$ cat config.mk
export PLATFORM = ihp-sg13g2
export DESIGN_NAME = enc_16to4_pending_flat
export DESIGN_NICKNAME = d
export VERILOG_FILES = /design/src/rtl/enc_16to4_pending_if.sv /design/src/rtl/enc_16to4_pending.sv /design/src/flat_wrapper.sv
export SDC_FILE = /design/constraint.sdc
export NUM_CORES = 1
export LEC_CHECK = 0
export ABC_AREA = 0
export BUFFER_PORTS_ARGS = -buffer_cell sg13g2_buf_2
export CAP_MARGIN = 0
export CORE_ASPECT_RATIO = 1.25
export CORE_UTILIZATION = 50
export DETAILED_ROUTE_END_ITERATION = 10
export GPL_TIMING_DRIVEN = 0
export HOLD_SLACK_MARGIN = 0.05
export PLACE_DENSITY_LB_ADDON = 0.1
export SLEW_MARGIN = 20
export SYNTH_ARGS = -nofsm -noshare
export SYNTH_HDL_FRONTEND = slang
export SYNTH_SLANG_ARGS = --single-unit
$ cat constraint.sdc
create_clock -name clk -period 1.93 [get_ports clk]
set_clock_uncertainty 0.15 [all_clocks]
set_input_delay 0.4825 -clock clk [delete_from_list [all_inputs] [get_ports clk]]
set_output_delay 0.4825 -clock clk [all_outputs]
set_load 0.005 [all_outputs]
$ cat src/rtl/enc_16to4_pending_if.sv
// Bus bundle for enc_16to4_pending: request capture, valid/ready code output and status.
// Handshake: a code transfers on a rising clk edge where valid_out=1 and ready_in=1;
// while valid_out=1 and ready_in=0, code_out and valid_out hold steady.
interface enc_16to4_pending_if #(
   parameter int WIDTH  = 16,
   parameter int CODE_W = 4
) ();
   logic              enable;
   logic [WIDTH-1:0]  req_in;
   logic [CODE_W-1:0] code_out;
   logic              valid_out;
   logic              ready_in;
   logic [WIDTH-1:0]  pending_out;
   logic              any_pending;
   logic              overrun;
   logic              clr_ovr;

   modport master (
      output enable, req_in, ready_in, clr_ovr,
      input  code_out, valid_out, pending_out, any_pending, overrun
   );

   modport slave (
      input  enable, req_in, ready_in, clr_ovr,
      output code_out, valid_out, pending_out, any_pending, overrun
   );
endinterface

$ cat src/rtl/enc_16to4_pending.sv
// Edge-capturing 16-to-4 event encoder with sticky pending bits and a registered valid/ready stage.
// Define ENC_ROUND_ROBIN_EN to rotate the search start past the last issued index.
module enc_16to4_pending #(
   parameter int WIDTH  = 16,
   parameter int CODE_W = 4
) (
   input logic                clk,
   input logic                rst,
   enc_16to4_pending_if.slave bus
);

   logic [WIDTH-1:0]  req_prev_q, req_prev_d;
   logic [WIDTH-1:0]  pending_q, pending_d;
   logic [CODE_W-1:0] code_q, code_d;
   logic              valid_q, valid_d;
   logic              overrun_q, overrun_d;

   logic [WIDTH-1:0]  rise;
   logic [WIDTH-1:0]  issue_mask;
   logic [CODE_W-1:0] sel_idx;
   logic              stage_free;
   logic              issue;

`ifdef ENC_ROUND_ROBIN_EN
   logic [CODE_W-1:0] last_idx_q, last_idx_d;
   logic [CODE_W-1:0] cand;
   logic              found;

   // Search begins one past the last issued index and wraps modulo WIDTH.
   always_comb begin
      sel_idx = '0;
      found   = 1'b0;
      cand    = '0;
      for (int k = 0; k < WIDTH; k++) begin
         cand = last_idx_q + CODE_W'(k + 1);
         if (!found && pending_q[cand]) begin
            sel_idx = cand;
            found   = 1'b1;
         end
      end
   end

   always_comb begin
      last_idx_d = last_idx_q;
      if (issue) last_idx_d = sel_idx;
   end

   always_ff @(posedge clk or posedge rst) begin
      if (rst) last_idx_q <= CODE_W'(WIDTH - 1);
      else     last_idx_q <= last_idx_d;
   end
`else
   // Descending scan so the lowest set bit is the one left in sel_idx.
   always_comb begin
      sel_idx = '0;
      for (int i = WIDTH - 1; i >= 0; i--) begin
         if (pending_q[i]) sel_idx = CODE_W'(i);
      end
   end
`endif

   always_comb begin
      rise       = bus.req_in & ~req_prev_q & {WIDTH{bus.enable}};
      stage_free = ~valid_q | bus.ready_in;
      issue      = stage_free & (|pending_q);
      issue_mask = '0;
      if (issue) issue_mask[sel_idx] = 1'b1;
   end

   // A fresh rise on a bit being issued this cycle re-arms it rather than counting as overrun.
   always_comb begin
      req_prev_d = bus.req_in;
      pending_d  = (pending_q & ~issue_mask) | rise;
      overrun_d  = (overrun_q & ~bus.clr_ovr) | (|(rise & pending_q & ~issue_mask));
      valid_d    = valid_q;
      code_d     = code_q;
      if (stage_free) begin
         valid_d = issue;
         if (issue) code_d = sel_idx;
      end
   end

   always_ff @(posedge clk or posedge rst) begin
      if (rst) begin
         req_prev_q <= '0;
         pending_q  <= '0;
         code_q     <= '0;
         valid_q    <= 1'b0;
         overrun_q  <= 1'b0;
      end else begin
         req_prev_q <= req_prev_d;
         pending_q  <= pending_d;
         code_q     <= code_d;
         valid_q    <= valid_d;
         overrun_q  <= overrun_d;
      end
   end

   assign bus.code_out    = code_q;
   assign bus.valid_out   = valid_q;
   assign bus.pending_out = pending_q;
   assign bus.any_pending = |pending_q;
   assign bus.overrun     = overrun_q;

endmodule

$ cat src/flat_wrapper.sv
// flat-port wrapper written by rule: the top's interface ports become plain ports
module enc_16to4_pending_flat 
#(
   parameter int WIDTH  = 16,
   parameter int CODE_W = 4
)
  (clk, rst, bus_enable, bus_req_in, bus_ready_in, bus_clr_ovr, bus_code_out, bus_valid_out, bus_pending_out, bus_any_pending, bus_overrun);
  enc_16to4_pending_if #(.WIDTH(WIDTH), .CODE_W(CODE_W)) bus_i ();
  input logic clk;
  input logic rst;
  input wire logic [$bits(bus_i.enable)-1:0] bus_enable;
  input wire logic [$bits(bus_i.req_in)-1:0] bus_req_in;
  input wire logic [$bits(bus_i.ready_in)-1:0] bus_ready_in;
  input wire logic [$bits(bus_i.clr_ovr)-1:0] bus_clr_ovr;
  output wire logic [$bits(bus_i.code_out)-1:0] bus_code_out;
  output wire logic [$bits(bus_i.valid_out)-1:0] bus_valid_out;
  output wire logic [$bits(bus_i.pending_out)-1:0] bus_pending_out;
  output wire logic [$bits(bus_i.any_pending)-1:0] bus_any_pending;
  output wire logic [$bits(bus_i.overrun)-1:0] bus_overrun;
  assign bus_i.enable = bus_enable;
  assign bus_i.req_in = bus_req_in;
  assign bus_i.ready_in = bus_ready_in;
  assign bus_i.clr_ovr = bus_clr_ovr;
  assign bus_code_out = bus_i.code_out;
  assign bus_valid_out = bus_i.valid_out;
  assign bus_pending_out = bus_i.pending_out;
  assign bus_any_pending = bus_i.any_pending;
  assign bus_overrun = bus_i.overrun;
  enc_16to4_pending #(.WIDTH(WIDTH), .CODE_W(CODE_W)) u_core (.clk(clk), .rst(rst), .bus(bus_i));
endmodule
==> flow_metrics.tcl, run 1 <==
set metrics [dict create \
    synth_seq_cells 38 \
    arrival_ps 1730 \
    synth_area_leaders "dfrbpq_1, o21ai_1, nand2_1, a21oi_1, nand3b_1" \
    finalSetupViolations 0 \
    ys_top_cells_by_count "dfrbpq_1, nand2_1, o21ai_1" \
    timing.critical_path.mode_cell "nor4_2" \
    drc_errors 0 \
    pin_count 44 \
    r2r_end "u_core.bus.overrun$_DFF_PP0_" \
    place_area_mm2 0.00394 \
    rows 24 \
    critPathBufInv 2 \
    dr.first_iter.drc_count 124 \
    power.density_mw_per_mm2 433 \
    crit_chain "buf_1 -> nor4_2 -> and3_1 -> buf_8 -> nand3b_1 -> nor4_2 -> nor3_1 -> nor4_2 -> nand4_1" \
    clk_latency_ps 230 \
    tritoncts "built" \
    wl_mm 6.94 \
    core_area_mm2 0.00675 \
    yosys_warnings 1 \
    fin_crit_sh_pct 92.4 \
    r2r_cells 9 \
    dp_slack_ps -72.2 \
    ctsHtreeMaxLevel 3 \
    critPathKind "register to register" \
    regToRegStartpoint "u_core.bus.pending_out[5]$_DFF_PP0_" \
    p_sw_share_pct 21.7 \
    cp.required_ps 1870 \
    numCtsBuffers 9 \
    final_util_pct 61.0 \
    vias_per_cell 6.15 \
    rrSetupSlack_ps 150 \
    drv_slew 0 \
    synth.avg_cell_area_um2 16.6 \
    dp_hpwl_mm 5.49 \
    switchingPower_uw 386 \
    initial_utilization_pct 51.8 \
    fin_ws_ps 147 \
    synth_top_area_share_pct 53.2 \
    irDropWorstVdd_mv 7.23 \
    synth_flop_cell "dfrbpq_1" \
    design_area_mm2 0.00412 \
    min_to "u_core.bus.pending_out[1]$_DFF_PP0_" \
    finalCriticalPeriod_ps 1780 \
    diodes 0 \
    finalHoldViolations 0 \
    status "complete, no violations" \
    grt_start_max_net_pins 9 \
    synth_top_area_cell "dfrbpq_1" \
    grt_usage_pct 7.26 \
    tightest_slew_ps 396 \
    min_path_type "register to register" \
    antenna_found_initial 0 \
    die_h_um 128 \
    ys_seq_area_share_pct 53.2 \
    final_net_count 296 \
    port_buffers 42 \
    wl_per_cell_um 25.2 \
    yosysMostFrequentCell "dfrbpq_1" \
    start_kind "register" \
    p_comb_share_pct 15.4 \
    drv_fanout 0 \
    gr-total-overflow 0 \
    cts_sinks 38 \
    clockBufferDepth 2 \
    synthCells 211 \
    drive_gt1_share_pct 21.5 \
    die_area_mm2 0.0141 \
    nFillCells 355 \
    synth_nets 232 \
    slowest_stage "nor4_2" \
    fmax_mhz 561 \
    hp-start "u_core.req_prev_q[1]$_DFF_PP0_" \
    rsz0062_at_grt "no" \
    syn_area_mm2 0.00350 \
    chipWidth_um 110 \
    leakage_nw 185 \
    via_count 1692 \
    grt_pass1_wl_mm 10.9 \
    p_int_mw 1.39 \
    antenna_left 0 \
    crit_fanout 8 \
    min_delay_path_depth 1 \
    place_congestion 0.500 \
    power_frac_clock_pct 19.7 \
    grt_pass1_vias 1735 \
    critPathMaxStageDelay_ps 230 \
    clock_tree.root_cell "buf_4" \
    end_kind "register" \
    syn_to_final_growth_pct 17.7 \
    cap_violations 0 \
    dr.pass1.iters 4 \
    nWellTaps 0 \
    cp_top_family "simple AND/OR/NAND/NOR gates" \
    clkSlewWorstSetupHoldPaths_ps 40 \
    yosysUniqueCellTypes 25 \
    seqPwrFrac_pct 64.9 \
    relSlewSlack_pct 84.2 \
]
layer usage:
metal / track usage, % / wire [um]
Metal5: 0 / 0
Metal4: 0 / 162
Metal3: 10.9 / 3060
Metal2: 19.4 / 3710
logic make-up (layout without fill, tap and decap cells):
group | after synthesis | count (layout) | share of synthesized area, %
compound gates | 47 | 47 | 13.2
buf+inv | 22 | 86 | 4.05
flops | 38 | 38 | 53.2
mux | 2 | 2 | 1.04
simple gates | 102 | 102 | 28.4
worst max-delay path by stage:
stage	slack, ps	from	to	depth (start not counted)
2_1_floorplan	260	bus_ready_in	u_core.bus.overrun$_DFF_PP0_	8
3_3_place_gp	-20	bus_ready_in	u_core.bus.overrun$_DFF_PP0_	8
3_5_place_dp	-70	bus_ready_in	u_core.bus.overrun$_DFF_PP0_	9
4_1_cts	120	u_core.bus.pending_out[5]$_DFF_PP0_	u_core.bus.overrun$_DFF_PP0_	8
5_1_grt	30	u_core.bus.pending_out[5]$_DFF_PP0_	u_core.bus.overrun$_DFF_PP0_	8
6_report	150	u_core.bus.pending_out[5]$_DFF_PP0_	u_core.bus.overrun$_DFF_PP0_	9
cell type report:
| class | instances | area, um^2 | area share, % |
|---|---|---|---|
| flip-flops and latches | 38 | 1860 | 45.2 |
| multi-input cells | 151 | 1510 | 36.7 |
| repair buffers | 53 | 461 | 11.2 |
| clock buffers | 9 | 131 | 3.17 |
| inverters | 19 | 103 | 2.51 |
| plain buffers | 3 | 38.1 | 0.926 |
| clock inverters | 2 | 10.9 | 0.265 |
stage by stage:
| stage | power, mW | hold slack (ps) | TNS (ps) | instances |
|---|---|---|---|---|
| 2_1_floorplan | 1.31 | 106 | 0 | 211 |
| 6_report | 1.78 | 127 | 0 | 275 |
| 3_5_place_dp | 1.44 | 117 | -72.2 | 262 |
| 5_1_grt | 1.86 | 156 | 0 | 275 |
| 4_1_cts | 1.79 | 128 | 0 | 273 |
| 3_3_place_gp | 1.43 | 113 | -15.6 | 253 |
timing repair:
action,4_1_cts,5_1_grt
gates resized for setup,0,2
hold endpoints to repair,0,0
setup buffers,0,2
hold buffers,0,0
endpoints found under the setup margin,0,1
placed cells by master (no fill, tap or decap), drive strengths merged, types with 9 or more instances in the layout:
master,count
a21oi,13
a22oi,9
buf,65
dfrbpq,38
inv,21
nand2,20
nand3,10
nand3b,9
nor2,12
nor2b,9
o21ai,20
power groups by stage:
stage	sequential, mW	clock (mW)	combinational (mW)
after floorplan	1.16	0	0.150
final	1.16	0.351	0.273
after CTS	1.16	0.361	0.273
after global routing	1.16	0.387	0.312
after global placement	1.18	0	0.245
after detailed placement	1.17	0	0.271
registers in the layout, indices dropped and copies added, names as in the netlist:
| name | count |
|---|---|
| u_core.req_prev_q | 16 |
| u_core.bus.code_out | 4 |
| u_core.bus.valid_out | 1 |
| u_core.bus.pending_out | 16 |
| u_core.bus.overrun | 1 |
No activity file was read; power rests on OpenSTA's default activity.
==> inputs of run 2 (changes only) <==
--- a/config.mk
+++ b/config.mk
@@ -5,11 +5,11 @@
 export SDC_FILE = /design/constraint.sdc
 export NUM_CORES = 1
 export LEC_CHECK = 0
-export ABC_AREA = 0
+export ABC_AREA = 1
 export BUFFER_PORTS_ARGS = -buffer_cell sg13g2_buf_2
 export CAP_MARGIN = 0
 export CORE_ASPECT_RATIO = 1.25
-export CORE_UTILIZATION = 50
+export CORE_UTILIZATION = 49
 export DETAILED_ROUTE_END_ITERATION = 10
 export GPL_TIMING_DRIVEN = 0
 export HOLD_SLACK_MARGIN = 0.05
==> constraint.sdc (replaced) <==
create_clock -name clk -period 1.55 [get_ports clk]
set_clock_uncertainty 0.15 [all_clocks]
set_input_delay 0.3875 -clock clk [delete_from_list [all_inputs] [get_ports clk]]
set_output_delay 0.3875 -clock clk [all_outputs]
set_load 0.005 [all_outputs]
==> run 2 against run 1 <==
Effect of this change:
- the flow now finishes with violations (negative setup slack)
- sequential share of layout area decreased by 0.86 points
- total power increased by 27%
- via count shrank 2.8%
- maximum frequency grew 8.6%
- synthesized cell count is 5.2% lower
- hold slack lost 24 ps
- critical path type unchanged
- critical endpoint unchanged
- largest cell class unchanged
==> flow_metrics.tcl, run 2 <==
set metrics [dict create \
    whs_ps 102 \
    syn_area_mm2 0.00333 \
    leakage_nw 151 \
    synth_area_leaders "dfrbpq_1, nand3_1, nand3b_1, nand2_1, a21o_1" \
    critPathKind "register to register" \
    fin_crit_sh_pct 106 \
    chipWidth_um 109 \
    synth_flop_cell "dfrbpq_1" \
    die_area_mm2 0.0138 \
    start_kind "register" \
    drv_slew 0 \
    initial_utilization_pct 52.4 \
    core_area_mm2 0.00634 \
    grt_pass1_vias 1670 \
    finalSetupViolations 2 \
    timing.critical_path.mode_cell "nand2_2" \
    layout_common_cells "buf_2, buf_1, inv_1, dfrbpq_1, nand3_1" \
    nWellTaps 0 \
    violations "negative setup slack" \
    rows 23 \
    ctsHtreeMaxLevel 3 \
    dp_hpwl_mm 4.87 \
    finalCriticalPeriod_ps 1640 \
    regToRegStartpoint "u_core.bus.pending_out[14]$_DFF_PP0_" \
    place_congestion 0.503 \
    drc_errors 0 \
    rrSetupSlack_ps -90 \
    cts_sinks 38 \
    r2r_cells 20 \
    cp-endpoint "u_core.bus.overrun$_DFF_PP0_" \
    ys_seq_area_share_pct 56.0 \
    yosysMostFrequentCell "dfrbpq_1" \
    cp.required_ps 1500 \
    clk_latency_ps 220 \
    drv_fanout 0 \
    postCtsHoldBufs 0 \
    synth.avg_cell_area_um2 16.6 \
    pin_count 44 \
    cap_violations 0 \
    diodes 0 \
    fin_ws_ps -92.0 \
    die_h_um 127 \
    wl_per_cell_um 22.8 \
    arrival_ps 1600 \
    final_net_count 316 \
    synthCells 200 \
    critPathMaxStageDelay_ps 200 \
    worstSetupStartpoint "u_core.bus.pending_out[14]$_DFF_PP0_" \
    r2r_end "u_core.bus.overrun$_DFF_PP0_" \
    clockBufferDepth 2 \
    antenna_left 0 \
    status "finished with violations" \
    syn_to_final_growth_pct 27.2 \
    synth_top_area_cell "dfrbpq_1" \
    relSlewSlack_pct 90.2 \
    synth_nets 221 \
    gr-total-overflow 0 \
    place_area_mm2 0.00377 \
    port_buffers 43 \
    rsz0062_at_grt "yes" \
    fmax_mhz 609 \
    irDropWorstVdd_mv 5.67 \
    fin_tns_setup_ps -94.0 \
    design_area_mm2 0.00423 \
    dr.first_iter.drc_count 117 \
    numCtsBuffers 9 \
    crit_chain "inv_2 -> nand2_2 -> nand2_2 -> nand2_2 -> nand2_2 -> nand2_2 -> nand2_2 -> nand2_2 -> nand2_2 -> nand2_2 -> nand2_2 -> nand2_2 -> nand2_2 -> nand2_2 -> nand2_2 -> nand4_1 -> nand3_1 -> nand2_1 -> nor2_2 -> nand2_1" \
    clkSlewWorstSetupHoldPaths_ps 40 \
    vias_per_cell 5.58 \
    yosysUniqueCellTypes 21 \
    final_common_cell "buf_2" \
    min_path_type "input port to register" \
    grt_usage_pct 6.98 \
    yosys_warnings 1 \
    finalHoldViolations 0 \
    end_kind "register" \
    tightest_slew_ps 246 \
    clock_tree.root_cell "buf_4" \
    crit_fanout 4 \
    drive_gt1_share_pct 33.6 \
    dr.pass1.iters 4 \
    grt_start_max_net_pins 9 \
    synth_seq_cells 38 \
    slowest_stage "dfrbpq_2" \
    synth_top_area_share_pct 56.0 \
    tritoncts "built" \
    antenna_found_initial 0 \
    wl_mm 6.72 \
    via_count 1645 \
    ys_top_cells_by_count "dfrbpq_1, inv_1, nand2_1" \
    dp_slack_ps -119 \
    grt_pass1_wl_mm 10.4 \
    power.density_mw_per_mm2 533 \
]
run 2: cell count changes after synthesis, moves of 5 or more:
cell / change
a21o_1: +9
a21oi_1: -10
a22oi_1: -9
and2_1: -5
inv_1: +10
nand2_2: +12
nand2b_1: -6
nand3_1: +12
nand3b_1: +6
nor3_1: -5
o21ai_1: -14
or2_1: -7
run 2: worst min-delay path by stage:
stage	startpoint	endpoint	slack, ps	depth (start not counted)
after global placement	u_core.req_prev_q[3]$_DFF_PP0_	u_core.bus.pending_out[3]$_DFF_PP0_	120	1
after detailed placement	u_core.req_prev_q[3]$_DFF_PP0_	u_core.bus.pending_out[3]$_DFF_PP0_	130	1
after CTS	bus_req_in[2]	u_core.req_prev_q[2]$_DFF_PP0_	90	1
final	bus_req_in[2]	u_core.req_prev_q[2]$_DFF_PP0_	100	1
after global routing	bus_req_in[2]	u_core.req_prev_q[2]$_DFF_PP0_	80	1
after floorplan	u_core.req_prev_q[3]$_DFF_PP0_	u_core.bus.pending_out[3]$_DFF_PP0_	110	1
run 2: worst max-delay path: cells and delay by family, from the launching register on:
kind | cells | cell delay [ps]
buf+inv | 1 | 30
simple gates | 19 | 1110
flops | 1 | 200
run 2: what timing repair did:
action	in CTS	in global routing
endpoints found under the setup margin	2	10
gates resized for setup	9	16
gates cloned	0	0
pin swaps	7	5
setup buffers	24	15
run 2: through the flow:
stage               util, %  cells  total power, mW
CTS                    64.8    285             2.23
detailed placement     59.4    250             1.79
global route           66.7    295             2.36
floorplan                 -    200             1.65
finish                 66.7    295             2.25
global placement       58.6    243             1.77
run 2: report_power, final:
part | internal, mW | switching, mW
Clock | 0.216 | 0.216
Sequential | 1.40 | 0.0580
Combinational | 0.161 | 0.199
run 2: per-layer routing:
metal   routed length [um]  track usage [%]  vias up
Metal1                   -                -      879
Metal2                3770             19.1      730
Metal3                2770             10.2       36
Metal4                 174                0        0
Metal5                   0                0        -
run 2: area by class of cell:
class                      count  area (um^2)
clock inverter                 2         10.9
timing repair buffer          84          689
buffer                         1         7.26
multi-input combinational    128         1320
inverter                      33          191
clock buffer                   9          131
sequential                    38         1880
fill                         342         2110
run 2: cell families after synthesis:
family / after synthesis / share of synthesized area (%)
and+or+nand+nor: 105 / 30.3
DFF: 38 / 56.0
buffers and inverters: 34 / 5.84
AOI/OAI and AO/OA: 23 / 7.86
==> inputs of run 3 (changes only) <==
==> constraint.sdc (replaced) <==
create_clock -name clk -period 1.34 [get_ports clk]
set_clock_uncertainty 0.15 [all_clocks]
set_input_delay 0.335 -clock clk [delete_from_list [all_inputs] [get_ports clk]]
set_output_delay 0.335 -clock clk [all_outputs]
set_load 0.005 [all_outputs]
==> run 3 against run 2 <==
Effect of this change:
- the flow still finishes with violations (negative setup slack)
- die area stayed put
- design area is 7.2% higher
- maximum frequency is 1.7% lower
- cell count is 6.1% higher
- routed wire length is 2.4% higher
- setup slack worse by 240 ps
- critical path depth is 2 higher
- critical path type unchanged
==> flow_metrics.tcl, run 3 (synthesized netlist as in run 2, its figures left out) <==
set metrics [dict create \
    status "finished with violations" \
    violations "negative setup slack" \
    cp.required_ps 1300 \
    grt_pass1_vias 1767 \
    drive_gt1_share_pct 34.8 \
    dp_hpwl_mm 4.99 \
    drv_fanout 0 \
    ctsHtreeMaxLevel 3 \
    start_kind "register" \
    cap_violations 0 \
    wl_per_cell_um 22.0 \
    drv_slew 0 \
    clkSlewWorstSetupHoldPaths_ps 40 \
    fin_crit_sh_pct 125 \
    port_buffers 43 \
    final_net_count 329 \
    layout_common_cells "buf_2, buf_1, inv_1, dfrbpq_1" \
    critPathMaxStageDelay_ps 200 \
    end_kind "register" \
    arrival_ps 1630 \
    timing.critical_path.mode_cell "nand2_2" \
    crit_chain "inv_2 -> nand2_2 -> nand2_2 -> nand2_2 -> nand2_2 -> nand2_2 -> nand2_2 -> nand2_2 -> nand2_2 -> nand2_2 -> nand2_2 -> nand2_2 -> nand2_2 -> nand2_2 -> buf_1 -> nand3_1 -> nand3_1 -> nand2_2 -> nor2_2 -> nand2_2 -> nor2_2 -> nand2_1" \
    dr.first_iter.drc_count 80 \
    diodes 0 \
    fmax_mhz 599 \
    min_path_type "register to register" \
    pin_count 44 \
    drc_errors 0 \
    antenna_found_initial 0 \
    antenna_left 0 \
    whs_ps 133 \
    drt-metal2-wl_mm 3.71 \
    dr_wl_metal4_um 364 \
    tightest_slew_ps 232 \
    gr-total-overflow 0 \
    fin_ws_ps -331 \
    cts_sinks 38 \
    clock_tree.root_cell "buf_4" \
    grt_pass1_wl_mm 11.0 \
    wl_mm 6.88 \
    power.total_mw 2.76 \
    power.density_mw_per_mm2 607 \
    initial_utilization_pct 52.4 \
    leakage_nw 143 \
    slowest_stage "dfrbpq_2" \
    grt_usage_pct 7.44 \
    dr.pass1.iters 4 \
    clockBufferDepth 2 \
    rsz0062_at_grt "yes" \
    finalCriticalPeriod_ps 1670 \
    relSlewSlack_pct 90.7 \
    final_common_cell "buf_2" \
    die_area_mm2 0.0138 \
    finalSetupViolations 15 \
    critPathBufInv 2 \
    grt_start_max_net_pins 9 \
    finalHoldViolations 0 \
    die_h_um 127 \
    numCtsBuffers 9 \
    via_count 1735 \
    cp.depth 22 \
    critPathKind "register to register" \
    vias_per_cell 5.54 \
    cp_top_family "simple AND/OR/NAND/NOR gates" \
    tritoncts "built" \
    chipWidth_um 109 \
    top_layer "Metal5" \
    crit_fanout 4 \
    nFillCells 301 \
    place_congestion 0.501 \
    nWellTaps 0 \
    rows 23 \
    irDropWorstVdd_mv 5.17 \
    syn_to_final_growth_pct 36.4 \
    metal3_length_mm 2.80 \
    r2r_cells 22 \
    clk_latency_ps 230 \
    min_delay_path_depth 1 \
    core_area_mm2 0.00634 \
]
## run 3: cell types whose count changed in the layout (fill, tap and decap cells not counted), sizes merged
cell	delta
buf	+2
dlygate4sd3	+16
## run 3: timing repair
item | in CTS | in global routing
pin swaps | 9 | 15
cloned | 0 | 0
gates resized for setup | 11 | 17
setup buffers | 71 | 13
endpoints found under the setup margin | 14 | 16
hold endpoints to repair | 16 | 0
hold buffers | 16 | 0
## run 3: layout make-up
class                      instances  area, um^2  area share (%)
buffer                             1        7.26           0.160
clock buffer                      14         167            3.68
clock inverter                     2        10.9           0.240
inverter                          33         200            4.40
multi-input combinational        128        1340            29.5
sequential                        38        1880            41.4
timing repair buffer              97         933            20.6
## run 3: per-stage QoR
| step | instance area [um^2] | util [%] | instances | worst slack (ps) | setup TNS [ps] |
|---|---|---|---|---|---|
| final | 4540 | 71.5 | 313 | -331 | -2230 |
| after global routing | 4540 | 71.5 | 313 | -428 | -3570 |
| after CTS | 4410 | 69.6 | 304 | -286 | -1570 |
| after detailed placement | 3780 | 59.6 | 250 | -284 | -2880 |
| after global placement | 3730 | 58.8 | 243 | -254 | -833 |
| after floorplan | 3340 | - | 200 | -49.7 | -49.7 |
## run 3: final timing paths
check	startpoint	endpoint	slack (ps)
worst max-delay path	u_core.bus.pending_out[14]$_DFF_PP0_	u_core.bus.overrun$_DFF_PP0_	-330
worst min-delay path	u_core.req_prev_q[3]$_DFF_PP0_	u_core.bus.pending_out[3]$_DFF_PP0_	130
worst max register to register	u_core.bus.pending_out[14]$_DFF_PP0_	u_core.bus.overrun$_DFF_PP0_	-330
worst min register to register	u_core.req_prev_q[3]$_DFF_PP0_	u_core.bus.pending_out[3]$_DFF_PP0_	130
max in group asynchronous	rst	u_core.req_prev_q[12]$_DFF_PP0_	140
min in group asynchronous	rst	u_core.bus.valid_out$_DFFE_PP0P_	330
## run 3: layer usage
layer | up-vias | track usage, %
Metal5 | - | 0
Metal4 | 3 | 0.214
Metal3 | 54 | 10.5
Metal2 | 769 | 20.7
Metal1 | 909 | -
## run 3: report_power, final
group	switching, mW	internal (mW)
registers	0.0571	1.63
logic	0.267	0.245
clock network	0.269	0.292
total	0.593	2.16
